<file path="config.mk">
export PLATFORM = asap7
export DESIGN_NAME = hd_unmixer_seq
export DESIGN_NICKNAME = d
export VERILOG_FILES = /design/src/rtl/hd_unmixer_seq_pkg.sv /design/src/rtl/hd_unmixer_seq_step.sv /design/src/rtl/hd_unmixer_seq.sv
export SDC_FILE = /design/constraint.sdc
export NUM_CORES = 1
export LEC_CHECK = 0
export BUFFER_PORTS_ARGS = -buffer_cell BUFx4_ASAP7_75t_R
export CAP_MARGIN = 0
export CORE_MARGIN = 2
export CORE_UTILIZATION = 51
export CORNER = TC
export CTS_BUF_LIST = BUFx2_ASAP7_75t_R BUFx4_ASAP7_75t_R BUFx8_ASAP7_75t_R
export CTS_CLUSTER_SIZE = 10
export DETAILED_ROUTE_END_ITERATION = 7
export GPL_TIMING_DRIVEN = 0
export PLACE_DENSITY = 0.86
export SLEW_MARGIN = 20
export SYNTH_ARGS = -nofsm -noshare
export SYNTH_HDL_FRONTEND = slang
export SYNTH_SLANG_ARGS = --single-unit
</file>
<file path="constraint.sdc">
# times in ps, capacitances in fF
create_clock -name clk_i -period 290 [get_ports clk_i]
set_input_delay 14.5 -clock clk_i [delete_from_list [all_inputs] [get_ports clk_i]]
set_output_delay 14.5 -clock clk_i [all_outputs]
set_load 2 [all_outputs]
</file>
<file path="src/rtl/hd_unmixer_seq_pkg.sv">
// Shared packages for the HD unmixer: row width, the mixer permutations and the FSM state type.
// Latency: n/a (types, constants and pure functions only).
// Backpressure: n/a.
// Contents:
//   pkg_common          - MEM_ROW_WIDTH
//   pkg_mixer_permutate - mixer_permutate / mixer_permutate_inverse (1-bit perm_sel)
//   pkg_hd_unmixer      - unmixer_state_e
package pkg_common;
  localparam int MEM_ROW_WIDTH = 32;
endpackage

package pkg_mixer_permutate;
  import pkg_common::*;

  function automatic logic [MEM_ROW_WIDTH-1:0] bit_reverse(input logic [MEM_ROW_WIDTH-1:0] row);
    logic [MEM_ROW_WIDTH-1:0] r;
    for (int i = 0; i < MEM_ROW_WIDTH; i++) r[i] = row[MEM_ROW_WIDTH-1-i];
    return r;
  endfunction

  // perm_sel=0: rotate left by one; perm_sel=1: bit reversal (self-inverse).
  // The two do not commute, so the order of inverse steps matters.
  function automatic logic [MEM_ROW_WIDTH-1:0] mixer_permutate(input logic [MEM_ROW_WIDTH-1:0] row,
                                                               input logic perm_sel);
    return perm_sel ? bit_reverse(row) : {row[MEM_ROW_WIDTH-2:0], row[MEM_ROW_WIDTH-1]};
  endfunction

  function automatic logic [MEM_ROW_WIDTH-1:0] mixer_permutate_inverse(input logic [MEM_ROW_WIDTH-1:0] row,
                                                                       input logic perm_sel);
    return perm_sel ? bit_reverse(row) : {row[0], row[MEM_ROW_WIDTH-1:1]};
  endfunction
endpackage

package pkg_hd_unmixer;
  typedef enum logic [1:0] {IDLE, BUSY, DONE} unmixer_state_e;
endpackage

</file>
<file path="src/rtl/hd_unmixer_seq_step.sv">
// One combinational inverse mixing step.
// Latency: 0 cycles (pure combinational).
// Backpressure: none; no state.
// Ports: row_i (row in), perm_sel_i (which permutation to undo), row_o (row out).
module hd_unmixer_step
  import pkg_common::*;
  import pkg_mixer_permutate::*;
(
  input  logic [MEM_ROW_WIDTH-1:0] row_i,
  input  logic                     perm_sel_i,
  output logic [MEM_ROW_WIDTH-1:0] row_o
);
  assign row_o = mixer_permutate_inverse(row_i, perm_sel_i);
endmodule

</file>
<file path="src/rtl/hd_unmixer_seq.sv">
// Sequential unmixer: undoes an N-step mixing chain, last forward step first.
// Latency: valid_o n+1 cycles after accept (ceil(n/2)+1 with HD_UNMIXER_STEP2_EN).
// Backpressure: ready_o low while a job is in flight; result held in DONE until ready_i.
// Ports: clk_i/rst_ni (async active-low), clear_i (sync abort), valid_i/ready_o/row_i/
//   num_steps_i/sel_seq_i (job in), valid_o/ready_i/row_o (result out), busy_o.
// Optional macro HD_UNMIXER_STEP2_EN: two chained inverse steps per BUSY cycle.
module hd_unmixer_seq
  import pkg_common::*;
  import pkg_hd_unmixer::*;
#(
  parameter  int MAX_STEPS  = 8,
  localparam int STEP_CNT_W = $clog2(MAX_STEPS + 1)
) (
  input  logic                     clk_i,
  input  logic                     rst_ni,
  input  logic                     clear_i,
  input  logic                     valid_i,
  output logic                     ready_o,
  input  logic [MEM_ROW_WIDTH-1:0] row_i,
  input  logic [STEP_CNT_W-1:0]    num_steps_i,
  input  logic [MAX_STEPS-1:0]     sel_seq_i,
  output logic                     valid_o,
  input  logic                     ready_i,
  output logic [MEM_ROW_WIDTH-1:0] row_o,
  output logic                     busy_o
);
  localparam logic [STEP_CNT_W-1:0] MAX_CNT = STEP_CNT_W'(MAX_STEPS);
  localparam logic [STEP_CNT_W-1:0] ONE     = STEP_CNT_W'(1);

  unmixer_state_e           state_q;
  logic [MEM_ROW_WIDTH-1:0] row_q;
  logic [STEP_CNT_W-1:0]    cnt_q;
  logic [MAX_STEPS-1:0]     sel_q;

  logic [STEP_CNT_W-1:0]    cnt_in;
  logic [STEP_CNT_W-1:0]    cnt_nxt;
  logic [MEM_ROW_WIDTH-1:0] row_nxt;
  logic [MEM_ROW_WIDTH-1:0] row_hi;
  logic                     sel_hi;

  assign cnt_in = (num_steps_i > MAX_CNT) ? MAX_CNT : num_steps_i;

  // sel_q[cnt_q-1] as a mux, so cnt_q==0 simply selects nothing
  always_comb begin
    sel_hi = 1'b0;
    for (int k = 0; k < MAX_STEPS; k++)
      if (cnt_q == STEP_CNT_W'(k + 1)) sel_hi = sel_q[k];
  end

  hd_unmixer_step u_step_hi (.row_i(row_q), .perm_sel_i(sel_hi), .row_o(row_hi));

`ifdef HD_UNMIXER_STEP2_EN
  logic                     sel_lo;
  logic [MEM_ROW_WIDTH-1:0] row_lo;

  always_comb begin
    sel_lo = 1'b0;
    for (int k = 0; k < MAX_STEPS; k++)
      if (cnt_q == STEP_CNT_W'(k + 2)) sel_lo = sel_q[k];
  end

  hd_unmixer_step u_step_lo (.row_i(row_hi), .perm_sel_i(sel_lo), .row_o(row_lo));

  // Odd remainder: the final cycle applies a single step.
  assign row_nxt = (cnt_q >= STEP_CNT_W'(2)) ? row_lo : row_hi;
  assign cnt_nxt = (cnt_q >= STEP_CNT_W'(2)) ? cnt_q - STEP_CNT_W'(2) : cnt_q - ONE;
`else
  assign row_nxt = row_hi;
  assign cnt_nxt = cnt_q - ONE;
`endif

  always_ff @(posedge clk_i or negedge rst_ni) begin
    if (!rst_ni) begin
      state_q <= IDLE;
      row_q   <= '0;
      cnt_q   <= '0;
      sel_q   <= '0;
    end else if (clear_i) begin
      // Abort wins over both accept and the output handshake.
      state_q <= IDLE;
      row_q   <= '0;
      cnt_q   <= '0;
      sel_q   <= '0;
    end else begin
      case (state_q)
        IDLE: if (valid_i) begin
          row_q   <= row_i;
          sel_q   <= sel_seq_i;
          cnt_q   <= cnt_in;
          state_q <= (cnt_in != '0) ? BUSY : DONE;
        end
        BUSY: begin
          row_q <= row_nxt;
          cnt_q <= cnt_nxt;
          if (cnt_nxt == '0) state_q <= DONE;
        end
        DONE: if (ready_i) state_q <= IDLE;
        default: state_q <= IDLE;
      endcase
    end
  end

  // Outputs decode straight from the state flop, so reset is visible immediately.
  assign ready_o = (state_q == IDLE);
  assign valid_o = (state_q == DONE);
  assign busy_o  = (state_q == BUSY) || (state_q == DONE);
  assign row_o   = valid_o ? row_q : '0;
endmodule

</file>
==> flow_summary.ini, run 1 <==
[clock_network]
clockBufferDepth = 2
cts.reportedPaths.clkPinSlew_ps = 44
numCtsBuffers = 5
htree_num_levels = 2
cts_tree = built
cts_root_buf = BUFx2
cts_sinks = 46
clkLatencyLatePin_ps = 58

[place]
routabilityCongestion = 0.5884
postPlaceCellArea_um2 = 61.00
place_hpwl_um = 1002
portBuffers = 83

[routing]
firstDrtPassIters = 4
drtIter0Drc = 145
drc = 0
wl_per_cell_um = 2.065
viasPerCell = 7.023
ant_nets = 0
dr_total_vias = 4347
wl_um = 1278

[finish]
area_growth_pct = 37.65
layout.cells.most_common = BUFx4
fin_nets = 597
final_cell_mix = 83 x BUFx4, 82 x BUFx2, 49 x INVx1, 46 x DFFASRHQNx1, 46 x TIEHIx1
fill_cells = 441
drive_above_1_share_pct = 42.62
diodes = 0
finalInstanceArea_um2 = 66.79

[timing]
timing.fmax_mhz = 3502
finalCritPeriodShare_pct = 98.47
finalClockSkew_ps = 6.763
rsz0062_at_grt = no
slew_viol_final = 0
fin_crit_ps = 285.6
finalSetupTns_ps = 0
slew-limit-headroom_pct = 36.55
setup_viol = 0
finalHoldViolations = 0
tightest_slew_ps = 203.0

[yosys]
async_flop_share_pct = 100.0
synth_top_area_share_pct = 35.94
yosys.cell_types.count = 22
synth.largest_area_cell = DFFASRHQNx1
synth_area_per_cell_um2 = 0.1394
synthTopCellsByArea = DFFASRHQNx1 36%, AO31x2 14%, AO32x1 8.9%, OAI21x1 7.5%, AND3x1 7.4%
synth-seq-cells = 46
yosysSeqAreaShare_pct = 35.94
yosys_warnings = 1
ys.flop_type = DFFASRHQNx1
syn_inst = 348
synthesis.area_um2 = 48.52

[outcome]
status = completed

[floorplan]
core-area_um2 = 91.34
start_util_pct = 53.12
dieArea_um2 = 189.2
fp.dieW_um = 13.75
rows = 35
io_pins = 84
fp.dieH_um = 13.75

[worst_setup_path]
r2r_cells = 8
arrival_ps = 328
rr_endpoint = row_q[25]
end_kind = register
cp-start-kind = register
crit_fanout = 10
criticalPathCategory = register to register
r2r_setup_slack_ps = 4
required_ps = 333
timing.rr.start = cnt_q[0]

[power_and_ir_drop]
power_w = 0.001016
p_leak_nw = 58.02
power_density_nw_per_um2 = 15210
vdd_ir_drop_max_mv = 5.175

[worst_hold_path]
hold_depth = 3
worstHoldStart = num_steps_i[3]
hp-class = input pin to register
hold_end = cnt_q[3]

[grt]
grt_pass1_vias = 4169
grtUsageTotal_pct = 8.023
grt_max_degree = 47
overflow = 0
grt_pass1_wl_um = 2038

[run]
max_cap_violations = 0
-- worst max-delay path, stage by stage, from the launching register on --
cell	delay [ps]
DFFASRHQNx1	68
BUFx6f	26
INVx2	13
AND4x1	36
AO32x1	29
BUFx3	24
BUFx3	28
OR3x1	22
AO31x2	21
-- metal layers --
metal  track usage (%)  wire length (µm)  up-vias
M1                   -                 -     1627
M2               16.69               413     2290
M3               17.23               654      372
M4               2.747               163       58
M5               2.161                46        0
M6                   0                 0        0
M7                   0                 0        -
-- cells in the mapped netlist, drive strengths merged (5+ instances only) --
master / n
DFFASRHQN: 46
AO31: 30
AO21: 10
AND3: 41
OR3: 31
AND2: 5
AO22: 11
BUF: 36
NAND2: 5
AO32: 37
INV: 52
OAI21: 31
NOR2: 5
-- per-stage QoR --
step	setup WS [ps]	hold WS, ps	cells	utilization, %
finish	4.430	4.830	619	73.12
detailed placement	1.810	38.80	546	66.78
floorplan	24.78	-6.663	393	-
global placement	2.596	39.29	546	66.78
CTS	1.765	4.574	618	72.85
global route	0.07605	1.350	619	73.12
-- registers in the layout, summed over array words and instances (netlist names) --
name     count
cnt_q        4
state_q      2
row_q       32
sel_q        8
-- logic make-up after synthesis --
| group | Yosys count | share of synthesized area [%] |
|---|---|---|
| compound gates | 123 | 36.57 |
| other cells | 1 | 0.09014 |
| buf+inv | 88 | 11.09 |
| flops | 46 | 35.94 |
| simple gates | 90 | 16.32 |
-- report_power, final --
| group | internal [W] | switching [W] |
|---|---|---|
| combinational | 0.000293 | 0.000331 |
| clock | 0.0000321 | 0.0000623 |
| sequential | 0.000241 | 0.0000557 |
| total | 0.000567 | 0.000449 |
-- worst max path at each step --
stage | start | end | slack (ps) | depth (start not counted)
finish | cnt_q[0] | row_q[25] | 4 | 8
global route | cnt_q[0] | row_q[25] | 0.08 | 8
floorplan | cnt_q[0] | row_q[3] | 25 | 8
global placement | cnt_q[0] | row_q[18] | 3 | 8
detailed placement | state_q[0] | row_q[30] | 2 | 6
CTS | cnt_q[0] | row_q[18] | 2 | 8
-- area by class of cell --
class	instances	area, µm²	area share, %
well taps	70	2.041	3.056
plain buffers	35	3.178	4.759
multi-input cells	213	25.72	38.51
repair buffers	149	13.38	20.04
clock buffers	6	0.5395	0.8077
flip-flops and latches	46	17.44	26.11
tie cells	46	2.012	3.012
inverters	52	2.333	3.493
clock inverters	2	0.1458	0.2183
-- repair_timing --
item	CTS	global route
setup buffers	1	2
resized for setup	9	5
hold buffers	63	0
endpoints found under the hold margin	89	0
gates cloned	0	0
endpoints found under the setup margin	58	61
Power figures use the tool's default switching activity.
==> run 2, diff against run 1 <==
- PLACE_DENSITY: 0.86 -> 0.77
==> run 2 against run 1 <==
Against the previous run: die area unchanged; non-clock buffer count grew 2; global-route usage rose by 0.058 points; cell count rose by 0.32%.
==> flow_summary.ini, run 2 (synthesized netlist as in run 1, its figures left out) <==
[outcome]
status = completed

[finish]
multi_input_area_um2 = 25.78
largest_reg_flops = 32
diodes = 0
register_area_um2 = 17.44
regMostFlops = row_q
final_cell_mix = 84 x BUFx2, 83 x BUFx4, 48 x INVx1, 46 x DFFASRHQNx1, 46 x TIEHIx1
layout.cells.most_common = BUFx2
post-route-util_pct = 73.18
reg_top3 = row_q x32, sel_q x8, cnt_q x4
drive_above_1_share_pct = 43.19
fill_cells = 500
area_growth_pct = 37.77
fin_nets = 599

[worst_setup_path]
r2r_cells = 8
timing.rr.start = cnt_q[0]
end_kind = register
critical_path.most_common_cell = BUFx3
arrival_ps = 330
path_cells = BUFx6f > INVx2 > AND4x1 > AO32x1 > BUFx3 > BUFx3 > OR3x1 > AO31x2
rr_endpoint = row_q[18]
cp-start-kind = register
crit_fanout = 10
r2r_setup_slack_ps = 2
required_ps = 332
cpPeakStageDelay_ps = 70
crit_slowest_cell = DFFASRHQNx1
startpoint = cnt_q[0]
crit_end = row_q[18]
criticalPathCategory = register to register

[clock_network]
numCtsBuffers = 5
clockBufferDepth = 2
cts_root_buf = BUFx2
cts.reportedPaths.clkPinSlew_ps = 46
clkLatencyLatePin_ps = 59
cts_tree = built
cts_sinks = 46
htree_num_levels = 2

[timing]
finalSetupTns_ps = 0
timing.final.ws_setup_ps = 2.290
setup_viol = 0
finalCritPeriodShare_pct = 99.21
fin_crit_ps = 287.7
finalHoldViolations = 0
tightest_slew_ps = 209.6
timing.fmax_mhz = 3476
slew-limit-headroom_pct = 34.50
slew_viol_final = 0
finalClockSkew_ps = 7.035

[routing]
drtIter0Drc = 137
m2_length_um = 431
routed-wl-m3_um = 671
ant_nets = 0
wl_per_cell_um = 2.077
dr_wl_m4_um = 135
wl_um = 1290
dr_total_vias = 4344
viasPerCell = 6.995
drc = 0
firstDrtPassIters = 4

[floorplan]
fp.dieW_um = 13.75
fp.dieH_um = 13.75
start_util_pct = 53.12
dieArea_um2 = 189.2
io_pins = 84
rows = 35
core-area_um2 = 91.34

[worst_hold_path]
hold_depth = 3
hp-class = input pin to register

[grt]
grt_pass1_vias = 4146
overflow = 0
grt_max_degree = 47
grtUsageTotal_pct = 8.081
grt_pass1_wl_um = 2058

[power_and_ir_drop]
vdd_ir_drop_max_mv = 5.161
p_leak_nw = 57.96
power_w = 0.001011
power_density_nw_per_um2 = 15120

[place]
post-place-ws_ps = -0.2143
place_hpwl_um = 979.4
portBuffers = 83
routabilityCongestion = 0.5983

[run]
max_cap_violations = 0
[run 2: cell type report]
cell class	count	area share [%]
buffer	36	4.820
multi-input combinational	213	38.56
timing repair buffer	150	20.04
tie	46	3.010
clock inverter	3	0.3708
inverter	52	3.511
clock buffer	5	0.5453
tap	70	3.053
sequential	46	26.09
[run 2: report_power, final]
group	switching, W	internal [W]
sequential	0.0000551	0.000241
combinational	0.000333	0.000293
clock	0.0000654	0.0000226
total	0.000454	0.000557
[run 2: what timing repair did]
action	4_1_cts	5_1_grt
setup buffers	1	2
setup endpoints to repair	61	61
hold buffers	64	0
resized for setup	9	6
hold endpoints to repair	90	0
[run 2: per-stage QoR]
stage	hold WS [ps]	area, µm²	std cells
CTS	1.890	66.54	619
finish	4.965	66.85	621
global route	0.6731	66.85	621
global placement	39.90	61.00	546
floorplan	-6.663	50.49	393
detailed placement	38.48	61.00	546
[run 2: critical path: cells and delay by family (launching register included)]
family,cells,cell delay [ps]
buf+inv,4,93
flops,1,70
simple gates,2,55
compound gates,2,53
[run 2: how the worst min path moves through the flow]
stage	startpoint	to	slack (ps)
after CTS	num_steps_i[3]	cnt_q[3]	2
after global placement	rst_ni	row_q[0]	40
after floorplan	rst_ni	cnt_q[0]	-7
after detailed placement	rst_ni	row_q[31]	38
after global routing	num_steps_i[3]	cnt_q[3]	0.7
final	num_steps_i[3]	cnt_q[3]	5
[run 2: metal layers]
layer  up-vias  part of all wire, %  global-route usage, %
M4          65                   10                  2.645
M2        2313                   33                  16.34
M3         335                   52                  17.95
M5           0                  4.0                  2.035
M1        1631                    -                      -
M6           0                    0                      0
M7           -                    0                      0
